Note: the PDK is modified. The flow below ran on ASAP7 with modified .lib files, in which the cells' delays, pin capacitances and power were randomly rescaled. The results are therefore not those of the original ASAP7. The other PDK files (.lef, .gds, wire RC) are unchanged.

[src/rtl/srt_pkg.sv]
// srt_pkg: shared types and sizing helpers for the radix-4 SRT divider.
//   state_t   - divider FSM states
//   digit_t   - signed quotient digit, range -DIGIT_MAX..DIGIT_MAX
//   srt_n()   - number of digit iterations for operand width w
//   srt_rw()  - partial remainder width for operand width w
package srt_pkg;

    typedef enum logic [1:0] {IDLE, NORM, ITER, FIX} state_t;

    typedef logic signed [2:0] digit_t;

    localparam int DIGIT_MAX = 2;

    function automatic int unsigned srt_n(input int unsigned w);
        return w / 2 + 1;
    endfunction

    function automatic int unsigned srt_rw(input int unsigned w);
        return 2 * w + 4;
    endfunction

endpackage

[src/rtl/srt_qsel.sv]
// srt_qsel: combinational radix-4 quotient digit selection.
//   r   in   RW   signed partial remainder
//   dn  in   W    normalized divisor (MSB set)
//   j   in   JW   digit position; thresholds scale by 4^j
//   q   out  3    selected digit in -2..2
// Thresholds Dn*4^j/2 and 3*Dn*4^j/2 are compared exactly by doubling R,
// which keeps the half-integer threshold at j=0 exact.
module srt_qsel
    import srt_pkg::*;
#(
    parameter int unsigned W  = 8,
    parameter int unsigned RW = 2 * W + 4,
    parameter int unsigned JW = 3
) (
    input  logic signed [RW-1:0] r,
    input  logic        [W-1:0]  dn,
    input  logic        [JW-1:0] j,
    output digit_t               q
);

    logic signed [RW+1:0] r2;
    logic signed [RW+1:0] t1;
    logic signed [RW+1:0] t3;

    always_comb begin
        r2 = {r[RW-1], r, 1'b0};
        t1 = $signed({{(RW + 2 - W){1'b0}}, dn} << {j, 1'b0});
        t3 = t1 + (t1 <<< 1);
        if (r2 >= t3) begin
            q = digit_t'(DIGIT_MAX);
        end else if (r2 >= t1) begin
            q = digit_t'(1);
        end else if (r2 >= -t1) begin
            q = '0;
        end else if (r2 >= -t3) begin
            q = -digit_t'(1);
        end else begin
            q = -digit_t'(DIGIT_MAX);
        end
    end

endmodule

[src/rtl/srt_radix4_divider.sv]
// srt_radix4_divider: sequential unsigned radix-4 SRT divider, one division in flight.
//   clk          in   1   clock, rising edge
//   rst          in   1   asynchronous active-high reset
//   start        in   1   request, sampled only in IDLE
//   dividend     in   W   unsigned X, captured on accept
//   divisor      in   W   unsigned D, captured on accept
//   busy         out  1   FSM not in IDLE
//   done         out  1   one-cycle pulse, results valid
//   quotient     out  W   floor(X/D); all-ones when D==0
//   remainder    out  W   X mod D; X when D==0
//   div_by_zero  out  1   D==0 for the current result
// Optional: define SRT_INVARIANT_CHECK_EN to compile simulation-only invariant
// assertions on the partial remainder and the Q/QM registers.
module srt_radix4_divider
    import srt_pkg::*;
#(
    parameter int unsigned W = 8
) (
    input  logic         clk,
    input  logic         rst,
    input  logic         start,
    input  logic [W-1:0] dividend,
    input  logic [W-1:0] divisor,
    output logic         busy,
    output logic         done,
    output logic [W-1:0] quotient,
    output logic [W-1:0] remainder,
    output logic         div_by_zero
);

    localparam int unsigned N   = srt_n(W);
    localparam int unsigned RW  = srt_rw(W);
    localparam int unsigned QW  = W + 3;
    localparam int unsigned LZW = $clog2(W);
    localparam int unsigned JW  = $clog2(N);

    state_t               state_q, state_d;
    logic [W-1:0]         x_q, d_q, dn_q;
    logic [LZW-1:0]       lz_q;
    logic signed [RW-1:0] r_q;
    logic [QW-1:0]        q_q, qm_q;
    logic [JW-1:0]        j_q;
    logic                 dz_q;

    // Normalizer
    logic [LZW-1:0]       lz;
    logic                 found;
    logic [W-1:0]         dn_norm;
    logic [RW-1:0]        x_ext;
    logic signed [RW-1:0] r_norm;

    always_comb begin
        lz    = '0;
        found = 1'b0;
        for (int i = 0; i < W; i++) begin
            if (!found) begin
                if (d_q[W-1-i]) found = 1'b1;
                else            lz    = lz + LZW'(1);
            end
        end
        dn_norm = d_q << lz;
        x_ext   = RW'(x_q);
        r_norm  = $signed(x_ext << lz);
    end

    // Digit selection and remainder update
    digit_t               digit;
    logic signed [2*W-1:0] dn_ext, mult;
    logic signed [RW-1:0] mult_rw, r_next;

    srt_qsel #(
        .W  (W),
        .RW (RW),
        .JW (JW)
    ) u_qsel (
        .r  (r_q),
        .dn (dn_q),
        .j  (j_q),
        .q  (digit)
    );

    always_comb begin
        dn_ext = $signed({{W{1'b0}}, dn_q});
        case (digit)
            3'sd2:   mult = dn_ext <<< 1;
            3'sd1:   mult = dn_ext;
            -3'sd1:  mult = -dn_ext;
            -3'sd2:  mult = -(dn_ext <<< 1);
            default: mult = '0;
        endcase
        mult_rw = {{(RW - 2 * W){mult[2*W-1]}}, mult};
        r_next  = r_q - (mult_rw <<< {j_q, 1'b0});
    end

    // On-the-fly conversion: Q holds the quotient, QM holds Q-1
    logic [QW-1:0] dq, q_next, qm_next;

    always_comb begin
        dq = {{(QW - 3){digit[2]}}, digit};
        if (!digit[2]) q_next = (q_q << 2) + dq;
        else           q_next = (qm_q << 2) + dq + QW'(4);
        if (digit[2] || digit == '0) qm_next = (qm_q << 2) + dq + QW'(3);
        else                         qm_next = (q_q << 2) + dq - QW'(1);
    end

    // Final correction: a negative remainder means Q overshot by one
    logic [RW-1:0] dn_rw, fix_val, fix_rem;

    always_comb begin
        dn_rw   = RW'(dn_q);
        fix_val = r_q[RW-1] ? $unsigned(r_q) + dn_rw : $unsigned(r_q);
        fix_rem = fix_val >> lz_q;
    end

    // FSM
    always_comb begin
        state_d = state_q;
        case (state_q)
            IDLE:    if (start) state_d = NORM;
            NORM:    state_d = (d_q == '0) ? FIX : ITER;
            ITER:    if (j_q == '0) state_d = FIX;
            FIX:     state_d = IDLE;
            default: state_d = IDLE;
        endcase
    end

    assign busy = (state_q != IDLE);

    always_ff @(posedge clk or posedge rst) begin
        if (rst) begin
            state_q     <= IDLE;
            x_q         <= '0;
            d_q         <= '0;
            dn_q        <= '0;
            lz_q        <= '0;
            r_q         <= '0;
            q_q         <= '0;
            qm_q        <= '0;
            j_q         <= '0;
            dz_q        <= 1'b0;
            done        <= 1'b0;
            quotient    <= '0;
            remainder   <= '0;
            div_by_zero <= 1'b0;
        end else begin
            state_q <= state_d;
            done    <= (state_q == FIX);
            case (state_q)
                IDLE: begin
                    if (start) begin
                        x_q <= dividend;
                        d_q <= divisor;
                    end
                end
                NORM: begin
                    dn_q <= dn_norm;
                    lz_q <= lz;
                    r_q  <= r_norm;
                    q_q  <= '0;
                    qm_q <= '0;
                    dz_q <= (d_q == '0);
                    j_q  <= JW'(N - 1);
                end
                ITER: begin
                    r_q  <= r_next;
                    q_q  <= q_next;
                    qm_q <= qm_next;
                    j_q  <= j_q - JW'(1);
                end
                FIX: begin
                    div_by_zero <= dz_q;
                    if (dz_q) begin
                        quotient  <= '1;
                        remainder <= x_q;
                    end else begin
                        quotient  <= r_q[RW-1] ? W'(qm_q) : W'(q_q);
                        remainder <= W'(fix_rem);
                    end
                end
                default: ;
            endcase
        end
    end

`ifdef SRT_INVARIANT_CHECK_EN
    logic [RW-1:0] chk_abs;
    logic [RW+2:0] chk_abs3, chk_bound;

    always_comb begin
        chk_abs   = r_next[RW-1] ? $unsigned(-r_next) : $unsigned(r_next);
        chk_abs3  = (RW + 3)'(chk_abs) * (RW + 3)'(3);
        chk_bound = ((RW + 3)'(dn_q) << {j_q, 1'b0}) << 1;
    end

    always @(posedge clk) begin
        if (!rst && state_q == ITER) begin
            assert (chk_abs3 <= chk_bound)
                else $error("srt: |R| bound violated at j=%0d", j_q);
        end
        if (!rst && state_q == FIX && !dz_q) begin
            assert (q_q - qm_q == QW'(1))
                else $error("srt: Q-QM != 1");
            assert (fix_rem < RW'(d_q))
                else $error("srt: remainder %0d not below divisor %0d", fix_rem, d_q);
        end
    end
`endif

endmodule
[config.mk]
export PLATFORM = asap7
export DESIGN_NAME = srt_radix4_divider
export DESIGN_NICKNAME = d
export VERILOG_FILES = /design/src/rtl/srt_pkg.sv /design/src/rtl/srt_qsel.sv /design/src/rtl/srt_radix4_divider.sv
export SDC_FILE = /design/constraint.sdc
export NUM_CORES = 1
export LEC_CHECK = 0
export ABC_CLOCK_PERIOD_IN_PS = 5090
export BUFFER_PORTS_ARGS = -buffer_cell BUFx2_ASAP7_75t_R
export CORE_AREA = 1.2 1.2 23.2 23.4
export CORNER = WC
export CTS_CLUSTER_SIZE = 30
export DETAILED_ROUTE_END_ITERATION = 8
export DIE_AREA = 0 0 24.4 24.6
export PLACE_DENSITY = 0.61
export SYNTH_ARGS = -nofsm -noshare
export SYNTH_HDL_FRONTEND = slang
export SYNTH_SLANG_ARGS = --single-unit
export WC_NLDM_LIB_FILES = /design/modified/asap7sc7p5t_AO_RVT_SS_nldm_211120.lib /design/modified/asap7sc7p5t_INVBUF_RVT_SS_nldm_220122.lib /design/modified/asap7sc7p5t_OA_RVT_SS_nldm_211120.lib /design/modified/asap7sc7p5t_SIMPLE_RVT_SS_nldm_211120.lib /design/modified/asap7sc7p5t_SEQ_RVT_SS_nldm_220123.lib
[constraint.sdc]
# times in ps, capacitances in fF
create_clock -name clk -period 5090 [get_ports clk]
set_input_delay 509 -clock clk [delete_from_list [all_inputs] [get_ports clk]]
set_output_delay 509 -clock clk [all_outputs]
set_load 2 [all_outputs]
[asap7_excerpts/config.mk]
# Some lines of asap7/config.mk
# The design's config.mk overrides what is set with ?=.
export DONT_USE_CELLS          = *x1p*_ASAP7* *xp*_ASAP7*
export DONT_USE_CELLS          += SDF* ICG*
export PLACE_DENSITY ?= 0.60
export MIN_ROUTING_LAYER       ?= M2
export MIN_CLK_ROUTING_LAYER   ?= M4
export MAX_ROUTING_LAYER       ?= M7
[asap7_excerpts/tech.lef]
# Some lines of asap7/lef/asap7_tech_1x_201209.lef
LAYER M1
  TYPE ROUTING ;
  DIRECTION VERTICAL ;
  PITCH 0.036 ;
  WIDTH 0.018 ;
END M1
LAYER M2
  TYPE ROUTING ;
  DIRECTION HORIZONTAL ;
  WIDTH 0.018 ;
  PITCH 0.045 0.036 ;
END M2
LAYER M3
  TYPE ROUTING ;
  DIRECTION VERTICAL ;
  PITCH 0.036 ;
  WIDTH 0.018 ;
END M3
LAYER M4
  TYPE ROUTING ;
  DIRECTION HORIZONTAL ;
  PITCH 0.048 ;
  WIDTH 0.024 ;
END M4
LAYER M5
  TYPE ROUTING ;
  DIRECTION VERTICAL ;
  PITCH 0.048 ;
  WIDTH 0.024 ;
END M5
LAYER M6
  TYPE ROUTING ;
  DIRECTION HORIZONTAL ;
  PITCH 0.064 ;
  WIDTH 0.032 ;
END M6
LAYER M7
  TYPE ROUTING ;
  DIRECTION VERTICAL ;
  PITCH 0.064 ;
  WIDTH 0.032 ;
  TYPE ROUTING ;
  DIRECTION VERTICAL ;
END M7
# Some lines of asap7/lef/asap7sc7p5t_28_R_1x_220121a.lef
SITE asap7sc7p5t
  CLASS CORE ;
  SIZE 0.054 BY 0.270 ;
END asap7sc7p5t
[asap7_excerpts/setRC.tcl]
# Some lines of asap7/setRC.tcl
# Resistance in kohm and capacitance in fF, per um of wire. Final timing uses extracted values instead.
set_layer_rc -layer M2 -resistance 4.62311E-02 -capacitance 1.84542E-01
set_layer_rc -layer M3 -resistance 3.63251E-02 -capacitance 1.53955E-01
set_layer_rc -layer M4 -resistance 2.03083E-02 -capacitance 1.89434E-01
set_layer_rc -layer M5 -resistance 1.93005E-02 -capacitance 1.71593E-01
set_layer_rc -layer M6 -resistance 1.18619E-02 -capacitance 1.76146E-01
set_layer_rc -layer M7 -resistance 1.25311E-02 -capacitance 1.47030E-01
set_wire_rc -signal -resistance 3.23151E-02 -capacitance 1.73323E-01
set_wire_rc -clock -resistance 5.13971E-02 -capacitance 1.44549E-01
[asap7_excerpts/modified/cells.lib]
/* modified .lib: these are not the original PDK's values */
/* An excerpt, not the whole library; the values are the modified ones that the flow read. Cells:
   for some kinds of gate, the type with the most total area after synthesis of the first run. It
   also covers part of the worst setup path after synthesis of the first run. Delay tables are given
   for some arcs of that path, cut to the rows and columns near its slews and loads. Where several
   tables fit an arc's edges, the slowest sets its delay; tables that set no delay on this path are
   left out. The other tables are samples, cut to their first index points. Units and nominal
   conditions, the same in each file, are given once. Everything else is left out. */
/* /design/modified/asap7sc7p5t_AO_RVT_SS_nldm_211120.lib (modified) */
library (asap7sc7p5t_AO_RVT_SS_nldm_211120) {
  delay_model : table_lookup;
  capacitive_load_unit (1,ff);
  leakage_power_unit : "1pW";
  time_unit : "1ps";
  voltage_unit : "1V";
  input_threshold_pct_fall : 50;
  input_threshold_pct_rise : 50;
  nom_voltage : 0.63;
  output_threshold_pct_fall : 50;
  output_threshold_pct_rise : 50;
  slew_lower_threshold_pct_fall : 10;
  slew_lower_threshold_pct_rise : 10;
  slew_upper_threshold_pct_fall : 90;
  slew_upper_threshold_pct_rise : 90;
  lu_table_template (delay_template_7x7_x1) {
    variable_1 : input_net_transition;
    variable_2 : total_output_net_capacitance;
  }
  power_lut_template (power_template_7x7_x1) {
    variable_1 : input_transition_time;
    variable_2 : total_output_net_capacitance;
  }
  cell (AO21x1_ASAP7_75t_R) {
    area : 0.08748;
    leakage_power () {
      value : 3015.63;
    }
    pin (Y) {
      direction : output;
      function : "(A1 * A2) + (B)";
      internal_power () {
        related_pin : "B";
        when : "(!A1 * !A2)";
        rise_power (power_template_7x7_x1) {
          index_1 ("5, 10");
          index_2 ("0.72, 1.44, 2.88");
          values ( \
            "0.0569715, 0.0588404, 0.0602687", \
            "0.0553212, 0.0572625, 0.0588257" \
          );
        }
      }
    }
    pin (A1) {
      direction : input;
      capacitance : 0.612262;
    }
    pin (A2) {
      direction : input;
      capacitance : 0.62862;
    }
    pin (B) {
      direction : input;
      capacitance : 0.629678;
    }
  }
  cell (AOI22x1_ASAP7_75t_R) {
    area : 0.1458;
    pin (Y) {
      direction : output;
      function : "(!A1 * !B1) + (!A1 * !B2) + (!A2 * !B1) + (!A2 * !B2)";
      timing () {
        related_pin : "B2";
        timing_sense : negative_unate;
        timing_type : combinational;
        when : "(!A1 * !A2 * B1)";
        cell_fall (delay_template_7x7_x1) {
          index_1 ("40, 80");
          index_2 ("0.72, 1.44");
          values ( \
            "26.0386, 30.5895", \
            "34.5093, 40.7747" \
          );
        }
      }
    }
    pin (A1) {
      direction : input;
      capacitance : 1.17531;
    }
    pin (A2) {
      direction : input;
      capacitance : 1.33529;
    }
    pin (B1) {
      direction : input;
      capacitance : 1.07234;
    }
    pin (B2) {
      direction : input;
      capacitance : 1.23564;
    }
  }
}
/* /design/modified/asap7sc7p5t_INVBUF_RVT_SS_nldm_220122.lib (modified) */
library (asap7sc7p5t_INVBUF_RVT_SS_nldm_211120) {
  lu_table_template (delay_template_7x7_x1) {
    variable_1 : input_net_transition;
    variable_2 : total_output_net_capacitance;
  }
  cell (BUFx2_ASAP7_75t_R) {
    area : 0.0729;
    leakage_power () {
      value : 2640.26;
    }
    pin (Y) {
      direction : output;
      function : "A";
    }
    pin (A) {
      direction : input;
      capacitance : 0.66858;
    }
  }
  cell (BUFx6f_ASAP7_75t_R) {
    area : 0.1458;
    pin (Y) {
      direction : output;
      function : "A";
      timing () {
        related_pin : "A";
        timing_sense : positive_unate;
        timing_type : combinational;
        cell_fall (delay_template_7x7_x1) {
          index_1 ("40, 80, 160");
          index_2 ("5.76, 11.52");
          values ( \
            "48.4793, 55.4431", \
            "61.3605, 68.7399", \
            "78.4104, 86.3028" \
          );
        }
      }
    }
    pin (A) {
      direction : input;
      capacitance : 1.4774;
    }
  }
  cell (INVx1_ASAP7_75t_R) {
    area : 0.04374;
    leakage_power () {
      value : 1244.6;
    }
    pin (Y) {
      direction : output;
      function : "!A";
      timing () {
        related_pin : "A";
        timing_sense : negative_unate;
        timing_type : combinational;
        cell_rise (delay_template_7x7_x1) {
          index_1 ("5, 10");
          index_2 ("0.72, 1.44, 2.88");
          values ( \
            "14.0098, 20.6189, 33.669", \
            "16.5048, 23.1594, 36.2245" \
          );
        }
      }
    }
    pin (A) {
      direction : input;
      capacitance : 0.630855;
    }
  }
}
/* /design/modified/asap7sc7p5t_OA_RVT_SS_nldm_211120.lib (modified) */
library (asap7sc7p5t_OA_RVT_SS_nldm_211120) {
  lu_table_template (delay_template_7x7_x1) {
    variable_1 : input_net_transition;
    variable_2 : total_output_net_capacitance;
  }
  cell (OA21x2_ASAP7_75t_R) {
    area : 0.10206;
    leakage_power () {
      value : 3968.13;
    }
    pin (Y) {
      direction : output;
      function : "(A1 * B) + (A2 * B)";
    }
    pin (A1) {
      direction : input;
      capacitance : 0.743857;
    }
    pin (A2) {
      direction : input;
      capacitance : 0.78724;
    }
    pin (B) {
      direction : input;
      capacitance : 0.770832;
    }
  }
  cell (OA31x2_ASAP7_75t_R) {
    area : 0.2187;
    pin (Y) {
      direction : output;
      function : "(A1 * B1) + (A2 * B1) + (A3 * B1)";
      timing () {
        related_pin : "A1";
        timing_sense : positive_unate;
        timing_type : combinational;
        cell_fall (delay_template_7x7_x1) {
          index_1 ("20, 40");
          index_2 ("1.44, 2.88");
          values ( \
            "59.8531, 67.8599", \
            "65.0956, 73.0953" \
          );
        }
      }
    }
    pin (A1) {
      direction : input;
      capacitance : 1.19067;
    }
    pin (A2) {
      direction : input;
      capacitance : 1.19684;
    }
    pin (A3) {
      direction : input;
      capacitance : 1.45593;
    }
    pin (B1) {
      direction : input;
      capacitance : 0.675929;
    }
  }
}
/* /design/modified/asap7sc7p5t_SIMPLE_RVT_SS_nldm_211120.lib (modified) */
library (asap7sc7p5t_SIMPLE_RVT_SS_nldm_211120) {
  lu_table_template (delay_template_7x7_x1) {
    variable_1 : input_net_transition;
    variable_2 : total_output_net_capacitance;
  }
  power_lut_template (power_template_7x7_x1) {
    variable_1 : input_transition_time;
    variable_2 : total_output_net_capacitance;
  }
  cell (AND2x2_ASAP7_75t_R) {
    area : 0.08748;
    leakage_power () {
      value : 3252.18;
    }
    pin (Y) {
      direction : output;
      function : "(A * B)";
      timing () {
        related_pin : "B";
        timing_sense : positive_unate;
        timing_type : combinational;
        cell_fall (delay_template_7x7_x1) {
          index_1 ("10, 20, 40");
          index_2 ("1.44, 2.88, 5.76");
          values ( \
            "27.1201, 31.3529, 38.517", \
            "30.3377, 34.5685, 41.7489", \
            "36.8188, 40.9721, 48.0711" \
          );
        }
      }
    }
    pin (A) {
      direction : input;
      capacitance : 0.460921;
    }
    pin (B) {
      direction : input;
      capacitance : 0.5051;
    }
  }
  cell (MAJx2_ASAP7_75t_R) {
    area : 0.13122;
    leakage_power () {
      value : 5677.27;
    }
    pin (Y) {
      direction : output;
      function : "(A * B) + (A * C) + (B * C)";
      timing () {
        related_pin : "B";
        timing_sense : positive_unate;
        timing_type : combinational;
        when : "(A * !C)";
        cell_fall (delay_template_7x7_x1) {
          index_1 ("20, 40");
          index_2 ("1.44, 2.88");
          values ( \
            "49.419, 55.0933", \
            "55.6096, 61.3716" \
          );
        }
      }
    }
    pin (A) {
      direction : input;
      capacitance : 0.73932;
    }
    pin (B) {
      direction : input;
      capacitance : 1.39149;
    }
    pin (C) {
      direction : input;
      capacitance : 1.17389;
    }
  }
  cell (NAND2x1_ASAP7_75t_R) {
    area : 0.08748;
    leakage_power () {
      value : 1417.66;
    }
    pin (Y) {
      direction : output;
      function : "(!A) + (!B)";
      timing () {
        related_pin : "A";
        timing_sense : negative_unate;
        timing_type : combinational;
        cell_rise (delay_template_7x7_x1) {
          index_1 ("5, 10");
          index_2 ("0.72, 1.44");
          values ( \
            "17.5116, 23.0643", \
            "19.4351, 25.0355" \
          );
        }
      }
    }
    pin (A) {
      direction : input;
      capacitance : 1.19312;
    }
    pin (B) {
      direction : input;
      capacitance : 1.19253;
    }
  }
  cell (NOR2x1_ASAP7_75t_R) {
    area : 0.08748;
    leakage_power () {
      value : 3516.58;
    }
    pin (Y) {
      direction : output;
      function : "(!A * !B)";
      timing () {
        related_pin : "A";
        timing_sense : negative_unate;
        timing_type : combinational;
        cell_rise (delay_template_7x7_x1) {
          index_1 ("5, 10");
          index_2 ("0.72, 1.44");
          values ( \
            "11.9924, 15.9915", \
            "13.396, 17.4248" \
          );
        }
      }
    }
    pin (A) {
      direction : input;
      capacitance : 0.940205;
    }
    pin (B) {
      direction : input;
      capacitance : 0.955654;
    }
  }
  cell (OR3x1_ASAP7_75t_R) {
    area : 0.08748;
    leakage_power () {
      value : 1910.77;
    }
    pin (Y) {
      direction : output;
      function : "(A) + (B) + (C)";
    }
    pin (A) {
      direction : input;
      capacitance : 0.82926;
    }
    pin (B) {
      direction : input;
      capacitance : 0.771464;
    }
    pin (C) {
      direction : input;
      capacitance : 0.77225;
    }
  }
  cell (OR3x2_ASAP7_75t_R) {
    area : 0.10206;
    pin (Y) {
      direction : output;
      function : "(A) + (B) + (C)";
      timing () {
        related_pin : "C";
        timing_sense : positive_unate;
        timing_type : combinational;
        cell_fall (delay_template_7x7_x1) {
          index_1 ("40, 80");
          index_2 ("2.88, 5.76, 11.52");
          values ( \
            "90.4, 104.001, 126.43", \
            "99.4036, 113.077, 135.554" \
          );
        }
      }
    }
    pin (A) {
      direction : input;
      capacitance : 0.830107;
    }
    pin (B) {
      direction : input;
      capacitance : 0.768228;
    }
    pin (C) {
      direction : input;
      capacitance : 0.812827;
    }
  }
  cell (TIEHIx1_ASAP7_75t_R) {
    area : 0.04374;
    leakage_power () {
      value : 2.00877;
    }
    pin (H) {
      direction : output;
      function : "1";
    }
  }
  cell (XNOR2x2_ASAP7_75t_R) {
    area : 0.16038;
    leakage_power () {
      value : 4526.34;
    }
    pin (Y) {
      direction : output;
      function : "(A * B) + (!A * !B)";
      timing () {
        related_pin : "A";
        timing_sense : negative_unate;
        timing_type : combinational;
        when : "!B";
        cell_rise (delay_template_7x7_x1) {
          index_1 ("10, 20, 40");
          index_2 ("1.44, 2.88, 5.76");
          values ( \
            "74.0228, 82.6681, 98.555", \
            "78.1501, 86.8106, 102.719", \
            "85.6584, 94.314, 110.246" \
          );
        }
      }
      internal_power () {
        related_pin : "B";
        when : "!A";
        rise_power (power_template_7x7_x1) {
          index_1 ("5, 10");
          index_2 ("1.44, 2.88");
          values ( \
            "0.360565, 0.365709", \
            "0.357266, 0.362301" \
          );
        }
      }
    }
    pin (A) {
      direction : input;
      capacitance : 1.26307;
    }
    pin (B) {
      direction : input;
      capacitance : 1.20231;
    }
  }
}
/* /design/modified/asap7sc7p5t_SEQ_RVT_SS_nldm_220123.lib (modified) */
library (asap7sc7p5t_SEQ_RVT_SS_nldm_220123) {
  lu_table_template (delay_template_7x7) {
    variable_1 : input_net_transition;
    variable_2 : total_output_net_capacitance;
  }
  power_lut_template (passive_power_template_7x1) {
    variable_1 : input_transition_time;
  }
  cell (DFFASRHQNx1_ASAP7_75t_R) {
    area : 0.37908;
    leakage_power () {
      value : 9490.4;
    }
    pin (QN) {
      direction : output;
      function : "IQN";
      timing () {
        related_pin : "CLK";
        timing_sense : non_unate;
        timing_type : rising_edge;
        cell_fall (delay_template_7x7) {
          index_1 ("5, 10");
          index_2 ("1.44, 2.88");
          values ( \
            "90.5954, 104.933", \
            "92.4671, 106.808" \
          );
        }
      }
    }
    pin (CLK) {
      direction : input;
      capacitance : 0.629274;
      internal_power () {
        when : "(!D * !RESETN * !SETN * !QN)";
        rise_power (passive_power_template_7x1) {
          index_1 ("5, 10");
          values ( \
            "0.165569, 0.164343" \
          );
        }
      }
    }
    pin (D) {
      direction : input;
      capacitance : 0.765326;
    }
    pin (RESETN) {
      direction : input;
      capacitance : 1.02084;
    }
    pin (SETN) {
      direction : input;
      capacitance : 1.48829;
    }
    ff (IQN,IQNN) {
      clear : "!SETN";
      clocked_on : "CLK";
      next_state : "!D";
      preset : "!RESETN";
    }
  }
}
(results with the modified .lib)
# Cells and area after synthesis of the first run, for the excerpt's cell types
[synth_cells_by_type]
columns = ["cell_type", "count", "area_um2"]
rows = [
  ["DFFASRHQNx1", 87, 32.980],
  ["AO21x1", 179, 15.659],
  ["XNOR2x2", 83, 13.312],
  ["AND2x2", 143, 12.510],
  ["OA21x2", 118, 12.043],
  ["NAND2x1", 126, 11.022],
  ["BUFx2", 105, 7.654],
  ["OR3x1", 72, 6.299],
  ["AOI22x1", 30, 4.374],
  ["INVx1", 93, 4.068],
  ["MAJx2", 30, 3.937],
  ["NOR2x1", 38, 3.324],
  ["OA31x2", 8, 1.750],
  ["BUFx6f", 4, 0.583],
  ["OR3x2", 3, 0.306],
  ["TIEHIx1", 1, 0.044],
  ["types not in the excerpt (38)", 667, 84.287],
  ["total", 1787, 214.151],
]

# Slew, load and delay along the worst setup path after synthesis of the first run
# Ideal clock, no wire load.
[synth_path_start]
path_kind = "register to register"
launch_clk_at_ps = 0.0
[synth_arcs]
columns = ["cell_type", "arc", "edge_in_out", "input_slew_ps", "output_load_fF", "cell_delay_ps"]
rows = [
  ["DFFASRHQNx1", "CLK -> QN", "rise -> fall", 0.0, 2.68, 101.1],
  ["BUFx6f", "A -> Y", "fall -> fall", 58.6, 10.78, 60.7],
  ["AND2x2", "B -> Y", "fall -> fall", 33.0, 1.20, 33.8],
  ["OA211x2", "C -> Y", "fall -> fall", 13.0, 3.74, 99.5],
  ["OR3x1", "B -> Y", "fall -> fall", 53.3, 4.33, 100.5],
  ["OR4x1", "D -> Y", "fall -> fall", 75.5, 1.48, 99.7],
  ["BUFx6f", "A -> Y", "fall -> fall", 41.9, 8.89, 52.9],
  ["OR4x1", "C -> Y", "fall -> fall", 28.2, 3.11, 104.3],
  ["OR3x2", "C -> Y", "fall -> fall", 62.3, 5.26, 106.7],
  ["XOR2x2", "A -> Y", "fall -> rise", 57.8, 2.71, 112.0],
  ["XNOR2x2", "B -> Y", "rise -> fall", 48.1, 0.50, 97.8],
  ["AND5x1", "A -> Y", "fall -> fall", 27.3, 0.52, 31.6],
  ["[... 9 more ...]", "-", "-", "-", "-", "-"],
  ["OR3x1", "B -> Y", "rise -> rise", 51.4, 1.07, 47.9],
  ["AOI22x1", "B1 -> Y", "rise -> fall", 29.1, 0.83, 21.3],
  ["OR3x1", "A -> Y", "fall -> fall", 48.0, 1.17, 72.6],
  ["MAJx2", "C -> Y", "fall -> fall", 32.0, 2.65, 55.5],
  ["MAJx2", "B -> Y", "fall -> fall", 27.3, 1.27, 51.0],
  ["OAI21x1", "A2 -> Y", "fall -> rise", 19.5, 2.49, 44.5],
  ["AOI22x1", "B2 -> Y", "rise -> fall", 69.9, 0.79, 32.9],
  ["OA21x2", "A2 -> Y", "fall -> fall", 37.6, 3.11, 76.5],
  ["OA31x2", "A1 -> Y", "fall -> fall", 38.9, 1.26, 63.8],
  ["XNOR2x2", "A -> Y", "fall -> rise", 29.1, 1.64, 82.8],
  ["AND3x1", "C -> Y", "rise -> rise", 34.9, 0.76, 36.5],
  ["OR3x1", "B -> Y", "rise -> rise", 19.7, 0.77, 34.0],
]
[synth_capture]
t_arrival_ps = 2230.9
required_ps = 5052.9
setup_slack_ps = 2822.0

(results with the modified .lib)
==> results of run 1 <==
-- sequential cells by signal, summed over array words and instances (netlist names) --
register     flops
d_q              8
div_by_zero      1
dn_q             8
done             1
dz_q             1
j_q              3
lz_q             3
q_q              8
qm_q             8
quotient         8
r_q             20
remainder        8
state_q          2
x_q              8
-- metrics by stage --
stage                     setup WS (ps)  area [um^2]
after CTS                          2410          222
after global placement             2441          219
after detailed placement           2414          219
after global routing               2312          222
after floorplan                    2822          218
final                              2373          222
-- synthesized netlist by cell type, drive strengths merged, types with 31 or more instances --
| cell type | n |
|---|---|
| OR2 | 47 |
| AOI21 | 36 |
| OA21 | 118 |
| DFFASRHQN | 87 |
| AND2 | 143 |
| XNOR2 | 88 |
| OAI21 | 51 |
| AO22 | 31 |
| OA211 | 75 |
| AO21 | 179 |
| BUF | 135 |
| OR3 | 75 |
| INV | 98 |
| AND4 | 36 |
| NAND2 | 127 |
| AND3 | 87 |
| NOR2 | 38 |
-- path summary, 6_finish.rpt --
check                      slack [ps]                 endpoint  cells after the start               startpoint
min                                90  quotient[4]$_DFFE_PP0P_                      1  quotient[4]$_DFFE_PP0P_
min in group asynchronous         455      qm_q[6]$_DFFE_PP0P_                      2                      rst
max in group asynchronous        4403       r_q[5]$_DFFE_PP0P_                      3                      rst
max                              2373      r_q[19]$_DFFE_PP0P_                     31       j_q[2]$_DFFE_PP0P_
min reg2reg                        90  quotient[4]$_DFFE_PP0P_                      1  quotient[4]$_DFFE_PP0P_
max reg2reg                      2373      r_q[19]$_DFFE_PP0P_                     31       j_q[2]$_DFFE_PP0P_
-- logic make-up (layout without fill, tap and decap cells) --
kind of cell	Yosys count	count (layout)
adder cells (fa/ha/maj)	38	38
AO/OA/AOI/OAI	697	697
buffers and inverters	233	209
AND/OR/NAND/NOR	631	631
flip-flops	87	87
XOR/XNOR	100	100
other	1	87
-- area by class of cell --
class                           instances  area [um^2]
Multi-Input combinational cell       1466          166
Inverter                               98         4.52
Timing Repair Buffer                   95         7.13
Fill cell                            2526          257
Clock buffer                           11         1.81
Tap cell                              162         4.72
Tie cell                               87         3.81
Sequential cell                        87         33.0
Clock inverter                          5         1.01
-- worst max-delay path: cells and delay by family, from the launching register on --
family          cells  cell delay (ps)
simple gates       10              887
flops               1               99
fa+ha+maj           4              243
buf+inv             5              520
xor+xnor            3              294
compound gates      9              655
-- layer usage --
layer  track usage, %  share of wire, %  up-vias
M6                  0                 0        0
M2               29.5                36    10500
M1                  -                 -     6646
M3               25.8                51     1487
M4               2.17                11      106
M7                  0                 0        -
M5               1.74               1.7        0
==> metrics.yaml, run 1 <==
drt_iter0_markers: 573
clk_path_buf_depth: 2
yosysTopAreaCellShare_pct: 15.4
drt-vias-per-instance: 9.33
rsz0062_at_grt: "false"
relSlewSlack_pct: 16.5
slowest_stage: "INVx3"
ys_seq_area_share_pct: 15.4
slew_viol_final: 0
drt_pre_antenna_iters: 7
yosys-top-cells-area: "DFFASRHQNx1 15%, AO21x1 7.3%, XNOR2x2 6.2%"
crit_fanout: 30
cap_violations: 0
die-area_um2: 600
crit_required_ps: 5204
numCtsBuffers: 9
cts_hold_buf: 0
arrival_ps: 2831
hold_class: "register to register"
clock_sinks: 87
cts_setup_buffers: 0
grt_max_degree: 58
slowest_delay_ps: 167
wl_m3_um: 3220
grt_pass1_wl_um: 9310
syn-mean-instance-area_um2: 0.120
drtAntennaViolNets: 0
insertion_delay_ps: 114
row_count: 81
worst_path_most_repeated_cell: "OR3x1"
final_cell_mix: "179 x AO21x1, 143 x AND2x2, 126 x NAND2x1"
critPathCaptureType: "register"
vias: 18800
cts_tree: "done"
timing.hold.ws_ps: 90.1
fin_skew_ps: 8.57
ctsResizeCount: 0
synth.distinct_cells: 54
syn_area_um2: 214
core_um2: 479
m4_wirelength_um: 725
yosys.area_share.xor_xnor_pct: 7.52
netlist_instances: 1787
h-tree-depth: 3
synthAdderAreaFrac_pct: 2.60
diodes: 0
io_buffers: 37
routed_wl_um: 6360
tns_ps: 0
areaGrowthSynthToFinish_pct: 3.69
status: "finished clean"
grtUsageTotal_pct: 12.3
hpwl_um: 4890
initial_utilization_pct: 44.7
wl_m2_um: 2300
ys.flop_type: "DFFASRHQNx1"
synth_top_area_cell: "DFFASRHQNx1"
grt_overflow: 0
layout_commonest_cell: "AO21x1"
final_nets: 1871
synth_compound_area_share_pct: 39.8
grt_pass1_vias: 15700
ios: 38
max_freq_mhz: 368
hold_viol_final: 0
synth-simple-area-share_pct: 27.6
final_util_pct: 46.3
route.detailed.drc: 0
setup_viol: 0
ys_seq_elements: 87
period_share_pct: 53.4
clk_pin_slew_worst_paths_ps: 43
final_cells: 2011
die_y_um: 24.6
synth_comb_area_leader: "compound AO/OA/AOI/OAI gates"
clockRootBuffer: "BUFx8"
wl_per_cell_um: 3.16
cp-start-kind: "register"
crit_type: "register to register"
yosys_warnings: 1
tightestPinTransition_ps: 267
gp_congestion: 0.605
place_inst: 1995
synth-async-reset-ratio_pct: 100
period_needed_ps: 2717
drive_gt1_share_pct: 38.2
die_x_um: 24.4
Power of run 1 is not shown: default switching activity piles up to over one toggle a cycle in this logic, so the estimate is an artifact.
==> run 2, diff against run 1 <==
Settings changed: ABC_CLOCK_PERIOD_IN_PS 5090 to 2210, PLACE_DENSITY 0.61 to 0.64.
Clock period 5090 ps to 2210 ps, I/O delays scaled along.
(results with the modified .lib)
==> run 2 against run 1 <==
Compared with the run above: routed wire length rose by 0.83%; cell count rose by 10%; fmax rose by 23%; utilization rose by 3.7 points; count of clock-buffer cells in the layout fell by 2; setup slack got worse by 2400 ps; worst hold slack improved by 1.4 ps; sequential share of layout area fell by 1.1 points; largest cell class unchanged.
==> metrics.yaml, run 2 (synthesis gave the netlist of run 1 again) <==
layout_commonest_cell: "BUFx2"
placed_area_um2: 232
areaGrowthSynthToFinish_pct: 11.9
path_delay_family: "compound AO/OA/AOI/OAI gates"
grtUsageTotal_pct: 12.4
row_count: 81
final_util_pct: 50.0
die_x_um: 24.4
period_share_pct: 100
setup_viol: 0
insertion_delay_ps: 112
cap_violations: 0
route.detailed.drc: 0
largest_register_ffs: 20
grtUsagem3_pct: 26.0
grt_overflow: 0
wl_per_cell_um: 2.88
clk_pin_slew_worst_paths_ps: 40
period_needed_ps: 2209
tightestPinTransition_ps: 271
grt_busiest_layer: "M2"
hold_viol_final: 0
top_register: "r_q"
grt_util_m2_pct: 28.4
timing.hold.ws_ps: 91.6
arrival_ps: 2289
drtAntennaViolNets: 0
place_inst: 2157
diodes: 0
fin_skew_ps: 7.76
initial_utilization_pct: 44.7
crit_fanout: 7
drt_pre_antenna_iters: 6
grt_max_degree: 59
die-area_um2: 600
hpwl_um: 5110
h-tree-depth: 3
slew_viol_final: 0
crit_type: "register to register"
slowest_delay_ps: 171
crit_required_ps: 2290
die_y_um: 24.6
grt_pass1_vias: 16900
hold_class: "register to register"
io_buffers: 37
nFillCells: 2479
clock_sinks: 87
ios: 38
use_m4_pct: 3.16
final_cell_mix: "253 x BUFx2, 178 x AO21x1, 143 x AND2x2"
drive_gt1_share_pct: 45.0
status: "finished clean"
final_cell_area_um2: 240
drt_iter0_markers: 562
clk_path_buf_depth: 2
grt_pass1_wl_um: 9510
drt-vias-per-instance: 8.84
slowest_stage: "DFFASRHQNx1"
routed_wl_um: 6410
numCtsBuffers: 9
max_freq_mhz: 453
cp-start-kind: "register"
core_um2: 479
clockRootBuffer: "BUFx8"
rsz0062_at_grt: "true"
gp_congestion: 0.640
final_cells: 2222
critPathCaptureType: "register"
vias: 19700
critPathBufInv: 4
cts_tree: "done"
final_nets: 2083
cts_hold_buf: 0
relSlewSlack_pct: 15.3
-- run 2: changes by cell type in the layout (fill, tap and decap cells not counted), moves of 2 or more --
cell	change
NAND2x1	-5
NAND2x2	+5
BUFx3	+28
INVx2	+2
BUFx2	+162
BUFx6f	+20
BUFx5	-2
-- run 2: worst register-to-register path, delay by kind of cell, from the launching register on --
family	cells	stage delay [ps]
AOI/OAI and AO/OA	17	1233
DFF	1	171
buffers and inverters	4	250
xor gates and xnor gates	3	254
and+or+nand+nor	4	268
-- run 2: final timing paths --
path                                         startpoint  slack [ps]                 endpoint  cells after the start
worst min register to register  quotient[4]$_DFFE_PP0P_          92  quotient[4]$_DFFE_PP0P_                      1
worst max register to register      dn_q[6]$_DFFE_PP0P_           1      r_q[18]$_DFFE_PP0P_                     28
worst max-delay path                dn_q[6]$_DFFE_PP0P_           1      r_q[18]$_DFFE_PP0P_                     28
min in group asynchronous                           rst         169  quotient[6]$_DFFE_PP0P_                      2
worst min-delay path            quotient[4]$_DFFE_PP0P_          92  quotient[4]$_DFFE_PP0P_                      1
max in group asynchronous                           rst        1798       r_q[7]$_DFFE_PP0P_                      3
-- run 2: repair_timing --
| action | 4_1_cts | 5_1_grt |
|---|---|---|
| setup buffers | 32 | 17 |
| pin swaps | 51 | 26 |
| endpoints found under the setup margin | 5 | 8 |
| gates cloned | 1 | 0 |
| resized for setup | 21 | 15 |
-- run 2: metal layers --
metal,up-vias,wire length (um)
M7,-,0
M6,0,0
M5,0,173
M4,149,790
M3,1512,3240
M2,10900,2210
M1,7072,-
-- run 2: per-stage QoR --
step	setup TNS, ps	worst slack, ps
finish	0	0.966
global route	-137	-36.4
CTS	-10.5	-5.87
detailed placement	-59.5	-25.7
global placement	-69.8	-29.2
floorplan	-22.7	-22.7
-- run 2: area by class of cell --
cell class / instances / area [um^2] / area share, %
tie: 87 / 3.81 / 1.59
tap: 162 / 4.72 / 1.97
clock buffer: 9 / 1.57 / 0.657
multi-input combinational: 1466 / 166 / 69.5
sequential: 87 / 33.0 / 13.8
timing repair buffer: 307 / 24.7 / 10.3
inverter: 98 / 4.65 / 1.94
clock inverter: 6 / 0.758 / 0.316
Power of run 2 is left out for the same reason.
==> run 3, diff against run 2 <==
Settings changed: CORE_AREA 1.2 1.2 23.2 23.4 to 1.2 1.2 20.6 20.8, DIE_AREA 0 0 24.4 24.6 to 0 0 21.8 22, PLACE_DENSITY 0.64 to 0.78, RECOVER_POWER from default to 25.
(results with the modified .lib)
==> run 3 against run 2 <==
Compared with the run above: the run now ends with slew limit, setup timing unresolved; first-iteration DRC count decreased by 10%; cell count is 3.6% lower; critical path depth rose by 4; routed wire length decreased by 4.5%; setup slack lost 33 ps; final area fell by 2.5%; highest routed layer is now M6; flip-flop and latch count is the same; die area decreased by 20%; largest cell class unchanged; count of clock-buffer cells in the layout unchanged; worst hold slack worse by 1.4 ps; fmax shrank 1.5%; sequential share of layout area grew 0.35 points.
==> metrics.yaml, run 3 (synthesis gave the netlist of run 1 again) <==
status: "complete, but fails checks"
violations: "slew limit, setup timing"
crit_type: "register to register"
multi_input_area_um2: 166
grt_max_degree: 54
rsz0062_at_grt: "true"
relSlewSlack_pct: -187
tightestPinTransition_ps: 919
ios: 38
placed_area_um2: 228
initial_utilization_pct: 57.0
place_inst: 2099
layout_commonest_cell: "BUFx2"
final_cell_mix: "196 x BUFx2, 177 x AO21x1, 143 x AND2x2"
routed_wl_um: 6120
slowest_delay_ps: 153
wl_per_cell_um: 2.86
h-tree-depth: 3
drive_gt1_share_pct: 43.4
cts_hold_buf: 0
crit_path_end: "r_q[19]$_DFFE_PP0P_"
grt_pass1_wl_um: 9170
top_register: "r_q"
fin_ws_ps: -32.2
hold_class: "register to register"
grt_overflow: 0
m4_wirelength_um: 907
clock_sinks: 87
fin_skew_ps: 13.7
gp_congestion: 0.654
r2r-end: "r_q[19]$_DFFE_PP0P_"
cp-start-kind: "register"
grt_pass1_vias: 17200
max_freq_mhz: 446
nFillCells: 1914
cts_tree: "done"
numCtsBuffers: 9
io_buffers: 37
die-area_um2: 480
dp_slack_ps: -31.5
drt-vias-per-instance: 9.12
row_count: 72
clk_pin_slew_worst_paths_ps: 68
final_cells: 2143
r2r_start: "j_q[0]$_DFFE_PP0P_"
route.detailed.drc: 0
largest_register_ffs: 20
insertion_delay_ps: 139
die_y_um: 22
setup_viol: 3
period_needed_ps: 2242
clockRootBuffer: "BUFx4"
crit_required_ps: 2354
hpwl_um: 4840
slowest_stage: "DFFASRHQNx1"
clk_path_buf_depth: 2
vias: 19500
core_um2: 376
r2r_slack_ps: -32
slew_viol_final: 90
final_cell_area_um2: 234
arrival_ps: 2386
hold_viol_final: 0
startpoint: "j_q[0]$_DFFE_PP0P_"
crit_fanout: 10
drt_pre_antenna_iters: 4
drt_iter0_markers: 505
reg2reg_depth: 32
period_share_pct: 101
cap_violations: 0
drtAntennaViolNets: 0
final_nets: 2021
diodes: 0
critPathCaptureType: "register"
grtUsageTotal_pct: 14.8
ff_latch_area_um2: 33.0
die_x_um: 21.8
tns_ps: -50.3
areaGrowthSynthToFinish_pct: 9.13
wl_m2_um: 1890
wl_m3_um: 3110
## run 3: changes by cell type in the layout (fill, tap and decap cells not counted), moves of 9 or more
cell	delta
BUFx2	-57
BUFx4	+9
BUFx6f	-9
BUFx8	-9
## run 3: worst min-delay path by stage
| stage | startpoint | endpoint | slack (ps) | cells after the start |
|---|---|---|---|---|
| 5_1_grt | quotient[3]$_DFFE_PP0P_ | quotient[3]$_DFFE_PP0P_ | 92 | 1 |
| 3_5_place_dp | quotient[4]$_DFFE_PP0P_ | quotient[4]$_DFFE_PP0P_ | 92 | 1 |
| 4_1_cts | quotient[6]$_DFFE_PP0P_ | quotient[6]$_DFFE_PP0P_ | 90 | 1 |
| 2_1_floorplan | quotient[3]$_DFFE_PP0P_ | quotient[3]$_DFFE_PP0P_ | 88 | 1 |
| 3_3_place_gp | quotient[4]$_DFFE_PP0P_ | quotient[4]$_DFFE_PP0P_ | 91 | 1 |
| 6_report | quotient[5]$_DFFE_PP0P_ | quotient[5]$_DFFE_PP0P_ | 90 | 1 |
## run 3: metrics by stage
stage | hold slack [ps] | util, %
floorplan | 87.7 | -
global placement | 91.0 | 60.8
detailed placement | 91.8 | 60.8
CTS | 89.9 | 61.8
global route | 92.5 | 62.2
finish | 90.2 | 62.2
## run 3: layout make-up
class	count	share of cell area, %
sequential	87	14.1
tie	87	1.63
inverter	98	1.95
multi-input combinational	1466	71.2
timing repair buffer	245	8.42
tap	144	1.80
clock inverter	7	0.518
clock buffer	9	0.393
## run 3: repair_timing
action | CTS | global route
gates cloned | 2 | 0
pin swaps | 28 | 11
setup endpoints to repair | 5 | 7
gates resized for setup | 23 | 18
setup buffers | 12 | 15
endpoints found under the hold margin | 0 | 0
## run 3: layer usage
metal  vias to the layer above  share of wire, %  global-route usage [%]
M1                        6948                 -                       -
M2                       10600                31                    32.2
M3                        1820                51                    32.1
M4                         179                15                    3.44
M5                           2               3.6                    3.65
M6                           0             0.016                       0
M7                           -                 0                       0
## run 3: critical path: cells and delay by family, from the launching register on
| kind | cells | cell delay (ps) |
|---|---|---|
| AOI/OAI and AO/OA | 14 | 898 |
| xor gates and xnor gates | 3 | 268 |
| adders and majority gates | 4 | 223 |
| buffers and inverters | 4 | 264 |
| DFF | 1 | 153 |
| and+or+nand+nor | 7 | 430 |
Power of run 3 is left out for the same reason.
